The PDK used here is IHP SG13G2 with a modified .lib file: the timing, capacitance and power values were changed, while the .lef, .gds and wire RC files are unchanged. All results below are for the modified .lib, and differ from what the original PDK gives.

## config.mk

```make
export PLATFORM = ihp-sg13g2
export DESIGN_NAME = ar_rx_buf_flat
export DESIGN_NICKNAME = d
export VERILOG_FILES = /design/src/rtl/ar_rx_buf_if.sv /design/src/rtl/ar_rx_buf.sv /design/src/flat_wrapper.sv
export SDC_FILE = /design/constraint.sdc
export NUM_CORES = 1
export LEC_CHECK = 0
export BUFFER_PORTS_ARGS = -buffer_cell sg13g2_buf_2
export CORE_MARGIN = 35
export CORE_UTILIZATION = 53
export CTS_BUF_LIST = sg13g2_buf_4
export DETAILED_ROUTE_END_ITERATION = 16
export LIB_FILES = /design/modified/sg13g2_stdcell_typ_1p20V_25C.lib
export PLACE_DENSITY = 0.72
export SLEW_MARGIN = 10
export SYNTH_ARGS = -nofsm -noshare
export SYNTH_HDL_FRONTEND = slang
export SYNTH_SLANG_ARGS = --single-unit
```

## constraint.sdc

```tcl
create_clock -name clk -period 6 [get_ports clk]
set_input_delay 1.2 -clock clk [delete_from_list [all_inputs] [get_ports clk]]
set_output_delay 1.2 -clock clk [all_outputs]
set_load 0.01 [all_outputs]
```

## src/rtl/ar_rx_buf_if.sv

```systemverilog
// Receiver-to-buffer word bus plus the show-ahead read port of the label-filtered RX buffer.
// The master drives the received words and pop requests; the slave returns the FIFO head.
interface ar_rx_buf_if;
  logic [7:0]  sr_adr;
  logic [22:0] sr_dat;
  logic        ce_wr;
  logic        rd;
  logic [7:0]  rd_adr;
  logic [22:0] rd_dat;
  logic        rd_vld;

  modport master (
    output sr_adr, sr_dat, ce_wr, rd,
    input  rd_adr, rd_dat, rd_vld
  );

  modport slave (
    input  sr_adr, sr_dat, ce_wr, rd,
    output rd_adr, rd_dat, rd_vld
  );
endinterface

```

## src/rtl/ar_rx_buf.sv

```systemverilog
// Label-filtered show-ahead FIFO behind the ARINC receiver; a strobed word is visible one edge later.
// No backpressure to the receiver: words arriving while full are dropped, counted and flagged.
module ar_rx_buf #(
  parameter int AW = 4
) (
  input  logic          clk,
  input  logic          rst_n,
  ar_rx_buf_if.slave    bus,
  input  logic          lbl_we,
  input  logic [7:0]    lbl_adr,
  input  logic          lbl_en,
  output logic [AW:0]   cnt,
  output logic          full,
  output logic          ovf,
  input  logic          ovf_clr,
  output logic [7:0]    drop_cnt
);

  localparam int          DEPTH   = 2**AW;
  localparam logic [AW:0] DEPTH_W = (AW+1)'(DEPTH);

  typedef struct packed {
    logic [7:0]  adr;
    logic [22:0] dat;
  } word_t;

  word_t          mem [DEPTH];
  logic [AW-1:0]  wp;
  logic [AW-1:0]  rp;
  logic [255:0]   lbl_tbl;
  logic           accept;
  logic           pop;
  logic           push;
  logic           drop;
  logic [AW:0]    cnt_nxt;
  word_t          head;

  // Table lookup uses the registered bit, so a same-edge table write filters with the old value.
  assign accept = bus.ce_wr & lbl_tbl[bus.sr_adr];
  assign pop    = bus.rd & bus.rd_vld;
  assign push   = accept & (~full | pop);
  assign drop   = accept & full & ~pop;

  always_comb begin
    cnt_nxt = cnt;
    case ({push, pop})
      2'b10:   cnt_nxt = cnt + 1'b1;
      2'b01:   cnt_nxt = cnt - 1'b1;
      default: cnt_nxt = cnt;
    endcase
  end

  assign head       = mem[rp];
  assign bus.rd_vld = (cnt != '0);
  assign bus.rd_adr = bus.rd_vld ? head.adr : '0;
  assign bus.rd_dat = bus.rd_vld ? head.dat : '0;

  always_ff @(posedge clk) begin
    if (push) begin
      mem[wp] <= word_t'({bus.sr_adr, bus.sr_dat});
    end
  end

  always_ff @(posedge clk or negedge rst_n) begin
    if (!rst_n) begin
      wp   <= '0;
      rp   <= '0;
      cnt  <= '0;
      full <= 1'b0;
    end else begin
      if (push) wp <= wp + 1'b1;
      if (pop)  rp <= rp + 1'b1;
      cnt  <= cnt_nxt;
      full <= (cnt_nxt == DEPTH_W);
    end
  end

  always_ff @(posedge clk or negedge rst_n) begin
    if (!rst_n) begin
      lbl_tbl <= '1;
    end else if (lbl_we) begin
      lbl_tbl[lbl_adr] <= lbl_en;
    end
  end

  // A drop in the same cycle as a clear restarts the count at one rather than zero.
  always_ff @(posedge clk or negedge rst_n) begin
    if (!rst_n) begin
      ovf      <= 1'b0;
      drop_cnt <= '0;
    end else if (drop) begin
      ovf <= 1'b1;
      if (ovf_clr)                drop_cnt <= 8'd1;
      else if (drop_cnt != 8'hFF) drop_cnt <= drop_cnt + 1'b1;
    end else if (ovf_clr) begin
      ovf      <= 1'b0;
      drop_cnt <= '0;
    end
  end

endmodule

```

## src/flat_wrapper.sv

```systemverilog
// flat-port wrapper written by rule: the top's interface ports become plain ports
module ar_rx_buf_flat 
#(
  parameter int AW = 4
)
  (clk, rst_n, lbl_we, lbl_adr, lbl_en, cnt, full, ovf, ovf_clr, drop_cnt, bus_sr_adr, bus_sr_dat, bus_ce_wr, bus_rd, bus_rd_adr, bus_rd_dat, bus_rd_vld);
  ar_rx_buf_if bus_i ();
  input  logic clk;
  input  logic rst_n;
  input  logic lbl_we;
  input  logic [7:0] lbl_adr;
  input  logic lbl_en;
  output logic [AW:0] cnt;
  output logic full;
  output logic ovf;
  input  logic ovf_clr;
  output logic [7:0] drop_cnt;
  input wire logic [$bits(bus_i.sr_adr)-1:0] bus_sr_adr;
  input wire logic [$bits(bus_i.sr_dat)-1:0] bus_sr_dat;
  input wire logic [$bits(bus_i.ce_wr)-1:0] bus_ce_wr;
  input wire logic [$bits(bus_i.rd)-1:0] bus_rd;
  output wire logic [$bits(bus_i.rd_adr)-1:0] bus_rd_adr;
  output wire logic [$bits(bus_i.rd_dat)-1:0] bus_rd_dat;
  output wire logic [$bits(bus_i.rd_vld)-1:0] bus_rd_vld;
  assign bus_i.sr_adr = bus_sr_adr;
  assign bus_i.sr_dat = bus_sr_dat;
  assign bus_i.ce_wr = bus_ce_wr;
  assign bus_i.rd = bus_rd;
  assign bus_rd_adr = bus_i.rd_adr;
  assign bus_rd_dat = bus_i.rd_dat;
  assign bus_rd_vld = bus_i.rd_vld;
  ar_rx_buf #(.AW(AW)) u_core (.clk(clk), .rst_n(rst_n), .bus(bus_i), .lbl_we(lbl_we), .lbl_adr(lbl_adr), .lbl_en(lbl_en), .cnt(cnt), .full(full), .ovf(ovf), .ovf_clr(ovf_clr), .drop_cnt(drop_cnt));
endmodule
```

## ihp-sg13g2_excerpts/config.mk

```make
# Some lines of ihp-sg13g2/config.mk
# The design's config.mk overrides what is set with ?=.
export DONT_USE_CELLS += \
sg13g2_lgcp_1 \
sg13g2_sighold \
sg13g2_slgcp_1 \
sg13g2_dfrbp_2
export IO_PLACER_V ?= Metal2
export IO_PLACER_H ?= Metal3
export CORE_MARGIN ?= 17.5
export PLACE_DENSITY ?= 0.65
export MIN_ROUTING_LAYER    ?= Metal2
export MAX_ROUTING_LAYER    ?= Metal5
```

## ihp-sg13g2_excerpts/tech.lef

```lef
# Some lines of ihp-sg13g2/lef/sg13g2_tech.lef
LAYER Metal2
  TYPE ROUTING ;
  DIRECTION VERTICAL ;
  PITCH 0.48 ;
  WIDTH 0.20 ;
END Metal2
LAYER Metal3
  TYPE ROUTING ;
  DIRECTION HORIZONTAL ;
  PITCH 0.42 ;
  WIDTH 0.20 ;
END Metal3
LAYER Metal4
  TYPE ROUTING ;
  DIRECTION VERTICAL ;
  PITCH 0.48 ;
  WIDTH 0.20 ;
END Metal4
LAYER Metal5
  TYPE ROUTING ;
  DIRECTION HORIZONTAL ;
  PITCH 0.42 ;
  WIDTH 0.20 ;
END Metal5
# Some lines of ihp-sg13g2/lef/sg13g2_stdcell.lef
SITE CoreSite
  CLASS CORE ;
  SIZE 0.48 BY 3.78 ;
END CoreSite
```

## ihp-sg13g2_excerpts/setRC.tcl

```tcl
# Some lines of ihp-sg13g2/setRC.tcl
# kohm/um and pF/um, for estimates until the routed wires are extracted.
set_layer_rc -layer Metal2 -resistance 2.53519E-03 -capacitance 1.69121E-04
set_layer_rc -layer Metal3 -resistance 1.54329E-03 -capacitance 1.82832E-04
set_layer_rc -layer Metal4 -resistance 6.31424E-04 -capacitance 1.66454E-04
set_layer_rc -layer Metal5 -resistance 6.84051E-04 -capacitance 8.57431E-05
set_wire_rc -signal -resistance 2.07259E-03 -capacitance 1.73072E-04
set_wire_rc -clock -resistance 2.48603E-03 -capacitance 1.44812E-04
```

## ihp-sg13g2_excerpts/modified/cells.lib

```liberty
/* modified .lib (not the original values) */
/* An excerpt, not the whole library; the values are the modified ones that the flow read. It holds,
   for a selection of cell families, the type with the most instances after synthesis. Some cells of
   the worst setup path after synthesis are included. Some of that path's arcs have their delay
   table, with only the index points near the path's slews and loads. Of an arc's conditions, only
   those that set its delay on the path are kept. The other tables are samples, cut to their first
   index points. Other cells, attributes and tables are omitted. */
/* /design/modified/sg13g2_stdcell_typ_1p20V_25C.lib (modified) */
library (sg13g2_stdcell_typ_1p20V_25C) {
  delay_model : table_lookup;
  capacitive_load_unit (1,pf);
  leakage_power_unit : "1pW";
  time_unit : "1ns";
  voltage_unit : "1V";
  input_threshold_pct_fall : 50;
  input_threshold_pct_rise : 50;
  nom_voltage : 1.2;
  output_threshold_pct_fall : 50;
  output_threshold_pct_rise : 50;
  slew_lower_threshold_pct_fall : 20;
  slew_lower_threshold_pct_rise : 20;
  slew_upper_threshold_pct_fall : 80;
  slew_upper_threshold_pct_rise : 80;
  power_lut_template (POWER_7x7ds1) {
    variable_1 : input_transition_time;
    variable_2 : total_output_net_capacitance;
  }
  lu_table_template (TIMING_DELAY_7x7ds1) {
    variable_1 : input_net_transition;
    variable_2 : total_output_net_capacitance;
  }
  power_lut_template (passive_POWER_7x1ds1) {
    variable_1 : input_transition_time;
  }
  cell (sg13g2_a21oi_1) {
    area : 9.072;
    cell_leakage_power : 190.032;
    pin (Y) {
      direction : "output";
      function : "!((A1*A2)+B1)";
    }
    pin (A1) {
      direction : "input";
      capacitance : 0.0037674;
    }
    pin (A2) {
      direction : "input";
      capacitance : 0.00381186;
    }
    pin (B1) {
      direction : "input";
      capacitance : 0.00359786;
    }
  }
  cell (sg13g2_a221oi_1) {
    area : 14.5152;
    pin (Y) {
      direction : "output";
      function : "!((A1*A2)+(B1*B2)+C1)";
      timing () {
        related_pin : "B1";
        timing_sense : negative_unate;
        timing_type : combinational;
        when : "(A1 * !A2 * B2 * !C1)";
        cell_rise (TIMING_DELAY_7x7ds1) {
          index_1 ("0.0966, 0.174, 0.3294");
          index_2 ("0.001, 0.0234, 0.039");
          values ( \
            "0.239326, 0.638862, 0.90964", \
            "0.277509, 0.689757, 0.961215", \
            "0.333078, 0.788469, 1.0655" \
          );
        }
      }
    }
    pin (A1) {
      direction : "input";
      capacitance : 0.00370819;
    }
    pin (A2) {
      direction : "input";
      capacitance : 0.00375309;
    }
    pin (B1) {
      direction : "input";
      capacitance : 0.00365566;
    }
    pin (B2) {
      direction : "input";
      capacitance : 0.00377574;
    }
    pin (C1) {
      direction : "input";
      capacitance : 0.00356988;
    }
  }
  cell (sg13g2_and2_1) {
    area : 9.072;
    cell_leakage_power : 254.579;
    pin (X) {
      direction : "output";
      function : "(A*B)";
    }
    pin (A) {
      direction : "input";
      capacitance : 0.0030765;
    }
    pin (B) {
      direction : "input";
      capacitance : 0.00306871;
    }
  }
  cell (sg13g2_and3_2) {
    area : 12.7008;
    pin (X) {
      direction : "output";
      function : "(A*B*C)";
      timing () {
        related_pin : "C";
        timing_sense : positive_unate;
        timing_type : combinational;
        cell_rise (TIMING_DELAY_7x7ds1) {
          index_1 ("0.0186, 0.0966, 0.174");
          index_2 ("0.001, 0.0468");
          values ( \
            "0.221269, 0.37864", \
            "0.274408, 0.432269", \
            "0.314911, 0.474972" \
          );
        }
      }
    }
    pin (A) {
      direction : "input";
      capacitance : 0.0030909;
    }
    pin (B) {
      direction : "input";
      capacitance : 0.00305399;
    }
    pin (C) {
      direction : "input";
      capacitance : 0.00305869;
    }
  }
  cell (sg13g2_buf_1) {
    area : 7.2576;
    cell_leakage_power : 222.84;
    pin (X) {
      direction : "output";
      function : "A";
    }
    pin (A) {
      direction : "input";
      capacitance : 0.0026708;
    }
  }
  cell (sg13g2_buf_16) {
    area : 45.36;
    pin (X) {
      direction : "output";
      function : "A";
      timing () {
        related_pin : "A";
        timing_sense : positive_unate;
        timing_type : combinational;
        cell_fall (TIMING_DELAY_7x7ds1) {
          index_1 ("0.0186, 0.0966, 0.174");
          index_2 ("0.001, 0.3744, 0.624");
          values ( \
            "0.0896345, 0.183975, 0.234743", \
            "0.142223, 0.238401, 0.289044", \
            "0.177139, 0.276217, 0.32703" \
          );
        }
      }
    }
    pin (A) {
      direction : "input";
      capacitance : 0.0201189;
    }
  }
  cell (sg13g2_dfrbpq_1) {
    area : 48.9888;
    cell_leakage_power : 929.139;
    pin (Q) {
      direction : "output";
      function : "IQ";
      timing () {
        related_pin : "CLK";
        timing_sense : non_unate;
        timing_type : rising_edge;
        cell_rise (TIMING_DELAY_7x7ds1) {
          index_1 ("0.0186, 0.0966, 0.174");
          index_2 ("0.001, 0.0234");
          values ( \
            "0.229779, 0.325687", \
            "0.285008, 0.381762", \
            "0.322741, 0.419318" \
          );
        }
      }
    }
    pin (CLK) {
      direction : "input";
      capacitance : 0.00299125;
      internal_power () {
        rise_power (passive_POWER_7x1ds1) {
          index_1 ("0.0186, 0.0966");
          values ( \
            "0.0175644, 0.0169502" \
          );
        }
      }
    }
    pin (D) {
      direction : "input";
      capacitance : 0.00153319;
    }
    pin (RESET_B) {
      direction : "input";
      capacitance : 0.00549359;
    }
    ff (IQ,IQN) {
      clear : "RESET_B'";
      clocked_on : "CLK";
      next_state : "D";
    }
  }
  cell (sg13g2_inv_1) {
    area : 5.4432;
    cell_leakage_power : 99.5451;
    pin (Y) {
      direction : "output";
      function : "!(A)";
      timing () {
        related_pin : "A";
        timing_sense : negative_unate;
        timing_type : combinational;
        cell_rise (TIMING_DELAY_7x7ds1) {
          index_1 ("0.0186, 0.0966");
          index_2 ("0.001, 0.0234, 0.039");
          values ( \
            "0.0217986, 0.0899907, 0.135825", \
            "0.0422234, 0.135022, 0.182683" \
          );
        }
      }
    }
    pin (A) {
      direction : "input";
      capacitance : 0.00306817;
    }
  }
  cell (sg13g2_mux2_1) {
    area : 18.144;
    cell_leakage_power : 662.652;
    pin (X) {
      direction : "output";
      function : "(!S*A0)+(S*A1)";
      timing () {
        related_pin : "S";
        timing_sense : negative_unate;
        timing_type : combinational;
        when : "(A0 * !A1)";
        cell_rise (TIMING_DELAY_7x7ds1) {
          index_1 ("0.0186, 0.0966");
          index_2 ("0.001, 0.0234");
          values ( \
            "0.214945, 0.343735", \
            "0.276885, 0.405869" \
          );
        }
      }
      internal_power () {
        related_pin : "S";
        rise_power (POWER_7x7ds1) {
          index_1 ("0.0186, 0.0966");
          index_2 ("0.001, 0.0234");
          values ( \
            "0.0102568, 0.0106868", \
            "0.0101535, 0.0105618" \
          );
        }
      }
    }
    pin (A0) {
      direction : "input";
      capacitance : 0.00272494;
    }
    pin (A1) {
      direction : "input";
      capacitance : 0.00282692;
    }
    pin (S) {
      direction : "input";
      capacitance : 0.0049493;
    }
  }
  cell (sg13g2_nand2_1) {
    area : 7.2576;
    cell_leakage_power : 121.056;
    pin (Y) {
      direction : "output";
      function : "!(A*B)";
      internal_power () {
        related_pin : "B";
        rise_power (POWER_7x7ds1) {
          index_1 ("0.0186, 0.0966");
          index_2 ("0.001, 0.0234, 0.039");
          values ( \
            "0.00318413, 0.00342496, 0.00338467", \
            "0.00293511, 0.00320275, 0.00321124" \
          );
        }
      }
    }
    pin (A) {
      direction : "input";
      capacitance : 0.00375171;
    }
    pin (B) {
      direction : "input";
      capacitance : 0.00387156;
    }
  }
  cell (sg13g2_nand2_2) {
    area : 10.8864;
    pin (Y) {
      direction : "output";
      function : "!(A*B)";
      timing () {
        related_pin : "B";
        timing_sense : negative_unate;
        timing_type : combinational;
        cell_fall (TIMING_DELAY_7x7ds1) {
          index_1 ("0.0966, 0.174, 0.3294");
          index_2 ("0.001, 0.0468");
          values ( \
            "0.078577, 0.23311", \
            "0.096895, 0.276333", \
            "0.11979, 0.347296" \
          );
        }
      }
    }
    pin (A) {
      direction : "input";
      capacitance : 0.00726911;
    }
    pin (B) {
      direction : "input";
      capacitance : 0.00742707;
    }
  }
  cell (sg13g2_nor2b_1) {
    area : 9.072;
    cell_leakage_power : 190.177;
    pin (Y) {
      direction : "output";
      function : "!(A+!B_N)";
    }
    pin (A) {
      direction : "input";
      capacitance : 0.00438522;
    }
    pin (B_N) {
      direction : "input";
      capacitance : 0.0033989;
    }
  }
  cell (sg13g2_nor3_2) {
    area : 16.3296;
    pin (Y) {
      direction : "output";
      function : "!(A+B+C)";
      timing () {
        related_pin : "C";
        timing_sense : negative_unate;
        timing_type : combinational;
        cell_fall (TIMING_DELAY_7x7ds1) {
          index_1 ("0.3294, 0.6408");
          index_2 ("0.001, 0.0468");
          values ( \
            "0.129343, 0.397557", \
            "0.160492, 0.541961" \
          );
        }
      }
    }
    pin (A) {
      direction : "input";
      capacitance : 0.00863954;
    }
    pin (B) {
      direction : "input";
      capacitance : 0.0086277;
    }
    pin (C) {
      direction : "input";
      capacitance : 0.00835777;
    }
  }
  cell (sg13g2_o21ai_1) {
    area : 9.072;
    cell_leakage_power : 267.21;
    pin (Y) {
      direction : "output";
      function : "!((A1+A2)*B1)";
      timing () {
        related_pin : "A1";
        timing_sense : negative_unate;
        timing_type : combinational;
        cell_rise (TIMING_DELAY_7x7ds1) {
          index_1 ("0.0186, 0.0966");
          index_2 ("0.001, 0.0234, 0.039");
          values ( \
            "0.106278, 0.355567, 0.526265", \
            "0.151604, 0.407091, 0.578238" \
          );
        }
      }
    }
    pin (A1) {
      direction : "input";
      capacitance : 0.00498989;
    }
    pin (A2) {
      direction : "input";
      capacitance : 0.00494409;
    }
    pin (B1) {
      direction : "input";
      capacitance : 0.00475025;
    }
  }
  cell (sg13g2_or3_1) {
    area : 12.7008;
    cell_leakage_power : 330.411;
    pin (X) {
      direction : "output";
      function : "(A+B+C)";
      timing () {
        related_pin : "A";
        timing_sense : positive_unate;
        timing_type : combinational;
        cell_rise (TIMING_DELAY_7x7ds1) {
          index_1 ("0.0186, 0.0966, 0.174");
          index_2 ("0.001, 0.0234");
          values ( \
            "0.071012, 0.145417", \
            "0.115986, 0.190825", \
            "0.146563, 0.222603" \
          );
        }
      }
    }
    pin (A) {
      direction : "input";
      capacitance : 0.00324279;
    }
    pin (B) {
      direction : "input";
      capacitance : 0.00315954;
    }
    pin (C) {
      direction : "input";
      capacitance : 0.00300385;
    }
  }
  cell (sg13g2_tiehi) {
    area : 7.2576;
    cell_leakage_power : 139.939;
    pin (L_HI) {
      direction : "output";
      function : "1";
    }
  }
  cell (sg13g2_xnor2_1) {
    area : 14.5152;
    cell_leakage_power : 527.819;
    pin (Y) {
      direction : "output";
      function : "!(A^B)";
      timing () {
        related_pin : "A";
        timing_sense : non_unate;
        timing_type : combinational;
        cell_rise (TIMING_DELAY_7x7ds1) {
          index_1 ("0.0186, 0.0966, 0.174");
          index_2 ("0.001, 0.0234");
          values ( \
            "0.108792, 0.37283", \
            "0.163876, 0.437166", \
            "0.198094, 0.492734" \
          );
        }
      }
    }
    pin (A) {
      direction : "input";
      capacitance : 0.00713967;
    }
    pin (B) {
      direction : "input";
      capacitance : 0.00646215;
    }
  }
}
```

(results with the modified .lib)
## Yosys cells after proc, flatten, opt, wreduce, memory -nomap -nowiden

Memories as Yosys holds them, arrays and structs flattened.
Index checks and enable logic that the tools add are counted.

- Output and inout bits: 47
- Word-level logic and storage cells: 49
- Input bits: 46
- Memories: 1
- RAM bits: 496
- Register bits: 279

- Order comparisons: 3
- Equality and inequality tests: 4
- Bitwise gates (word level): 8
- Reduce and logical (&&, ||, !) cells: 5
- $add $sub $neg: 5
- Multiplexer cells: 16

Memories:

| memory | depth | width | rd ports | clocked after memory_dff | wr ports | RTL line | text |
|---|---|---|---|---|---|---|---|
| u_core.mem | 16 | 31 | 1 | 0 | 1 | ar_rx_buf.sv:27 | `word_t mem [DEPTH];` |

Operators by type and width:

| operator | number |
|---|---|
| 256-bit bitwise mux | 1 |
| 8-bit two-way mux | 5 |
| 23-bit two-way mux | 1 |
| 8-bit by 9-bit < comparator with 1-bit output, second input constant | 2 |
| 5-bit one-hot mux with 2 select lines | 1 |
| 4-bit by 1-bit adder with 4-bit output, second input constant | 2 |
| 8-bit by 1-bit adder with 8-bit output, second input constant | 1 |
| 1-bit binary-select mux with 8-bit select | 1 |
| 1-bit demux with 8-bit select | 1 |
| 8-bit by 1-bit greater-or-equal comparator with 1-bit output, second input constant | 1 |
| 8-bit != test, second input constant | 1 |
| 1-bit two-way mux | 6 |
| 5-bit by 1-bit adder with 5-bit output, second input constant | 1 |
| 1-bit bitwise AND | 5 |
| 5-bit == test, second input constant | 1 |
| 5-bit nonzero test | 1 |
| 5-bit by 1-bit subtractor with 5-bit output, second input constant | 1 |
| 2-bit nonzero test | 2 |
| 2-bit by 1-bit == test with 1-bit output, second input constant | 1 |
| 2-bit == test, second input constant | 1 |
| 1-bit inverter | 2 |
| 2-bit AND reduction | 1 |
| 1-bit logical AND | 1 |
| 1-bit OR | 1 |

## Depth between registers and ports, before layout

- Word-level depth: 7
- Depth in mapped cells: 17
- Mapped depth without buffers: 10

## Least setup slack after synthesis

OpenSTA, ideal clock, no wires.

- Path kind: input to register
- Start: input port bus_sr_adr[0]
- End: memory u_core.mem[15][0] (netlist bit)
- Arrival time: 4.680 ns
- Path slack: 1.135 ns
- Cell stages on the path: 16
- Required time: 5.815 ns
- Path through: buf_8 buf_16 mux4_1 mux2_1 a21oi_1 nand2_2 a221oi_1 nor3_2 a221oi_1 buf_2 and3_2 buf_8 nand3_1 buf_4 buf_16 mux2_1

- Word-level cells in the longest chain between the ends: 6

RTL lines:

| item | RTL line | text |
|---|---|---|
| from (decl) | flat_wrapper.sv:18 | `input wire logic [$bits(bus_i.sr_adr)-1:0] bus_sr_adr;` |
| 1-bit binary-select mux with 8-bit select | ar_rx_buf.sv:39 | `assign accept = bus.ce_wr & lbl_tbl[bus.sr_adr];` |
| 1-bit two-way mux (not written as such) | ar_rx_buf.sv:39 |  |
| 1-bit bitwise AND | ar_rx_buf.sv:39 |  |
| 1-bit bitwise AND | ar_rx_buf.sv:41 | `assign push = accept & (~full \| pop);` |
| 1-bit two-way mux | ar_rx_buf.sv:59 | `if (push) begin` |
| 1-bit two-way mux (not written as such) | ar_rx_buf.sv:60 | `mem[wp] <= word_t'({bus.sr_adr, bus.sr_dat});` |
| to (decl) | ar_rx_buf.sv:27 |  |

Every way passes these cells. The select of a mux whose other input is x is not followed.

## Final worst setup path

- Start: register u_core.rp[0]
- End: output port bus_rd_dat[11]

- Word-level cells in the longest chain between the ends: 2

RTL lines:

| item | RTL line | text |
|---|---|---|
| from (decl) | ar_rx_buf.sv:29 | `logic [AW-1:0] rp;` |
| from (signal assigned) | ar_rx_buf.sv:72 | `if (pop) rp <= rp + 1'b1;` |
| memory 16 x 31 bit | n/a |  |
| 23-bit two-way mux | ar_rx_buf.sv:56 | `assign bus.rd_dat = bus.rd_vld ? head.dat : '0;` |
| to (decl) | flat_wrapper.sv:23 | `output wire logic [$bits(bus_i.rd_dat)-1:0] bus_rd_dat;` |

Every way passes these cells.

## The excerpt's cells in the synthesized netlist

Instances and area:

| cell type | number | total area (um2) |
|---|---|---|
| dfrbpq_1 | 775 | 37,966.3 |
| mux2_1 | 725 | 13,154.4 |
| nand2_1 | 329 | 2,387.8 |
| buf_1 | 200 | 1,451.5 |
| nor2b_1 | 56 | 508.0 |
| o21ai_1 | 52 | 471.7 |
| and2_1 | 21 | 190.5 |
| buf_16 | 15 | 680.4 |
| a21oi_1 | 12 | 108.9 |
| xnor2_1 | 10 | 145.2 |
| inv_1 | 7 | 38.1 |
| a221oi_1 | 4 | 58.1 |
| nor3_2 | 2 | 32.7 |
| and3_2 | 2 | 25.4 |
| or3_1 | 2 | 25.4 |
| nand2_2 | 1 | 10.9 |
| tiehi | 1 | 7.3 |
| types not in the excerpt (19) | 435 | 11,330.8 |
| all cells | 2,649 | 68,593.2 |

## Slew, load and delay along the worst setup path after synthesis

OpenSTA, ideal clock, no wires.

- Path kind: input to register
- Input arrival: 1.2000 ns

Arc by arc:

| cell type | timing arc | edge in and out | input transition (ns) | fanout | load capacitance (pF) | arc delay (ns) | output arrival (ns) |
|---|---|---|---|---|---|---|---|
| buf_8 | A->X | rise->rise | 0.0000 | 4 | 0.0500 | 0.0936 | 1.2936 |
| buf_16 | A->X | rise->rise | 0.0530 | 10 | 0.0963 | 0.1301 | 1.4237 |
| mux4_1 | S0->X | rise->fall | 0.0553 | 1 | 0.0028 | 0.4091 | 1.8328 |
| mux2_1 | A1->X | fall->fall | 0.0705 | 1 | 0.0038 | 0.2371 | 2.0699 |
| a21oi_1 | A1->Y | fall->rise | 0.0718 | 1 | 0.0077 | 0.2067 | 2.2766 |
| nand2_2 | B->Y | rise->fall | 0.1936 | 2 | 0.0074 | 0.1257 | 2.4024 |
| a221oi_1 | A2->Y | fall->rise | 0.0742 | 1 | 0.0086 | 0.4084 | 2.8108 |
| nor3_2 | C->Y | rise->fall | 0.3484 | 3 | 0.0106 | 0.1886 | 2.9994 |
| a221oi_1 | B1->Y | fall->rise | 0.1489 | 1 | 0.0031 | 0.3042 | 3.3035 |
| buf_2 | A->X | rise->rise | 0.2242 | 6 | 0.0229 | 0.2336 | 3.5372 |
| and3_2 | C->X | rise->rise | 0.0908 | 1 | 0.0103 | 0.3024 | 3.8396 |
| buf_8 | A->X | rise->rise | 0.0867 | 6 | 0.0261 | 0.1404 | 3.9799 |
| nand3_1 | C->Y | rise->fall | 0.0419 | 1 | 0.0042 | 0.1155 | 4.0954 |
| buf_4 | A->X | fall->fall | 0.0890 | 4 | 0.0642 | 0.1997 | 4.2952 |
| buf_16 | A->X | fall->fall | 0.0903 | 10 | 0.0490 | 0.1503 | 4.4455 |
| mux2_1 | S->X | fall->rise | 0.0389 | 1 | 0.0015 | 0.2341 | 4.6796 |

- Arrival time: 4.6796 ns
- Required time: 5.8148 ns
- Path slack: 1.1353 ns

(results with the modified .lib)
==> results.toml <==
[outcome]
outcome = "finished, violations left"
violations = "max-fanout violations"

[finish]
post-route-cell-area_um2 = 76600
num_antenna_cells = 0
final_nets = 3588
final.fill_count = 6086
drive_above_1_share_pct = 11.6
syn_to_final_growth_pct = 11.6
utilization_pct = 59.9

[placed_design]
gp_congestion = 0.480
dp_hpwl_um = 95900
dpl_cell_area_um2 = 73600
port_buffers = 92

[global_route]
grt_max_degree = 17
grt_pass1_vias = 24800
grt_use_total_pct = 8.82
grt-ovfl-total = 0
grt_antenna_before_repair = 1
grt_pass1_wl_um = 191000

[synthesis]
yosys-top-cells-count = "dfrbpq_1, mux2_1, nand2_1"
netlist.area_leader.share_pct = 55.3
yosys_warnings = 1
synth_area_um2 = 68600
ys_ff_latch = 775
synth.distinct_cells = 36
yosysSeqAreaShare_pct = 55.3
syn_inst = 2649
syn_area_per_cell_um2 = 25.9
synth_area_leader_cell = "dfrbpq_1"
ys.flop_type = "dfrbpq_1"
synth_area_leaders = "dfrbpq_1, mux2_1, mux4_1, nand2_1, buf_1"
yosysMostFrequentCell = "dfrbpq_1"

[floorplanning]
coreArea_um2 = 128000
placementRows = 94
nWellTaps = 0
die_area_um2 = 185000
io_pins = 93
initial_core_util_pct = 53.7
fp.dieH_um = 430
die_x_um = 430

[critical_path]
worstPathRequired_ns = 4.80
crit_fanout = 8
crit_chain = "buf_2, buf_1, buf_1, mux4_1, mux4_1, nor2b_1, buf_2"
setup.worst_path.class = "register to output port"
r2r_slack_ns = 1.19
rr_endpoint = "u_core.mem[15][8]$_DFFE_PP_"
cp-start-kind = "register"
r2r_cells = 13
max_stage_delay_ns = 0.70
worstPathArrival_ns = 4.30
slowest_stage = "mux4_1"
worstReg2RegStart = "u_core.lbl_tbl[165]$_DFFE_PN1P_"
end_kind = "output port"

[clock_tree]
cts_buffers = 174
h-tree-depth = 5
cts_tree = "done"
postCtsHoldBufs = 0
cts_setup_buffers = 0
path_clk_slew_ns = 0.07
cts_sinks = 775
ctsRootBufferMaster = "buf_4"
cts_buffer_depth = 4
cts_resized = 0
clkLatencyLatePin_ns = 0.98

[power]
p_total_mw = 23.6
swShare_pct = 15.2
vdd_drop_max_uv = 6660
p_int_mw = 20.0
powerDensity_nw_per_um2 = 308
p_sw_mw = 3.59
p_clk_share_pct = 14.5
pwr-share-seq_pct = 64.7
p_comb_share_pct = 20.8
leakage_nw = 8640

[timing]
tightest_slew_ns = 1.12
hold_slack_ns = 0.480
min_period_ns = 5.50
finalClockSkew_ns = 0.0417
max_freq_mhz = 182
setup_violations = 0
drv_fanout = 1
maxSlewHeadroom_pct = 55.4
rsz0062_at_grt = "false"
slew_violations = 0
finalCritPeriodShare_pct = 91.6
hold_violations = 0

[drt]
antenna_left = 0
post_drt_wl_per_cell_um = 35.4
finalWirelength_um = 128000
drtIter0Drc = 996
drc = 0
via_per_inst = 6.34
num_vias = 22900
first_pass_iters = 6

[worst_hold_path]
hold_class = "register to register"
worstHoldEndpoint = "u_core.lbl_tbl[148]$_DFFE_PN1P_"
min_from = "u_core.lbl_tbl[148]$_DFFE_PN1P_"
worstHoldPathCells = 2

[job]
cap_viol_max_count = 0
layout by cell type, fill, tap and decap left out, types with 20 or more instances in the layout:
cell type and instances:
nor2b_1 56, tiehi 496, buf_1 310, buf_4 223
buf_8 35, buf_2 132, nor2_1 33, mux4_1 223
and2_1 21, o21ai_1 52, inv_1 58, nand2_1 329
dfrbpq_1 775, mux2_1 725, nand2b_1 20
metal layers:
| metal | global-route usage (%) | wire length [µm] | vias to the layer above | part of all wire (%) |
|---|---|---|---|---|
| Metal5 | 0 | 75 | - | 0.059 |
| Metal4 | 0.0135 | 2300 | 6 | 1.8 |
| Metal3 | 14.0 | 55900 | 317 | 44 |
| Metal2 | 21.9 | 69600 | 10900 | 54 |
| Metal1 | - | - | 11700 | - |
worst max-delay path: cells and delay by family, from the launching register on:
family | cells | cell delay (ns)
buffers and inverters | 4 | 1.51
and+or+nand+nor | 1 | 0.22
muxes | 2 | 1.15
DFF | 1 | 0.45
power by group through the flow:
stage	sequential (mW)	combinational (mW)	clock, mW
2_1_floorplan	15.2	3.87	0
3_3_place_gp	15.4	4.88	0
3_5_place_dp	15.5	4.95	0
4_1_cts	15.3	4.98	3.42
5_1_grt	15.4	5.23	3.63
6_report	15.3	4.92	3.42
cell families after synthesis:
family / Yosys count / synth area share (%)
AO/OA/AOI/OAI: 74 / 1.03
buffers and inverters: 315 / 5.62
XOR/XNOR: 14 / 0.296
multiplexers: 948 / 31.6
AND/OR/NAND/NOR: 522 / 6.13
other: 1 / 0.0106
flip-flops: 775 / 55.3
state kept, by name, summed over array words and instances (netlist names):
name,flops
u_core.rp,4
u_core.ovf,1
u_core.mem,496
u_core.full,1
u_core.wp,4
u_core.lbl_tbl,256
u_core.cnt,5
u_core.drop_cnt,8
how the worst max path moves through the flow:
stage                                    to                      from  slack, ns  cells after the start
6_report                     bus_rd_dat[11]  u_core.rp[0]$_DFFE_PN0P_       0.50                      7
5_1_grt                      bus_rd_dat[14]  u_core.rp[0]$_DFFE_PN0P_       0.18                      7
4_1_cts                      bus_rd_dat[11]  u_core.rp[0]$_DFFE_PN0P_       0.37                      7
3_5_place_dp   u_core.mem[15][19]$_DFFE_PP_             bus_sr_adr[0]      -0.39                     15
3_3_place_gp   u_core.mem[15][10]$_DFFE_PP_             bus_sr_adr[0]      -0.24                     15
2_1_floorplan   u_core.mem[15][0]$_DFFE_PP_             bus_sr_adr[0]       1.14                     16
final cells by class:
type	count	area, µm²	area share (%)
flip-flops and latches	775	38000	49.6
repair buffers	529	5210	6.81
clock buffers	177	2570	3.36
tie cells	496	3600	4.70
multi-input cells	1558	26800	35.0
inverters	8	45.4	0.0592
clock inverters	67	401	0.524
per-stage QoR:
| step | cells | worst slack (ns) | setup TNS, ns |
|---|---|---|---|
| 2_1_floorplan | 3144 | 1.14 | 0 |
| 3_3_place_gp | 3366 | -0.243 | -69.82 |
| 3_5_place_dp | 3366 | -0.385 | -112.13 |
| 4_1_cts | 3610 | 0.369 | 0 |
| 5_1_grt | 3610 | 0.176 | 0 |
| 6_report | 3610 | 0.504 | 0 |
Power figures use the tool's default switching activity.
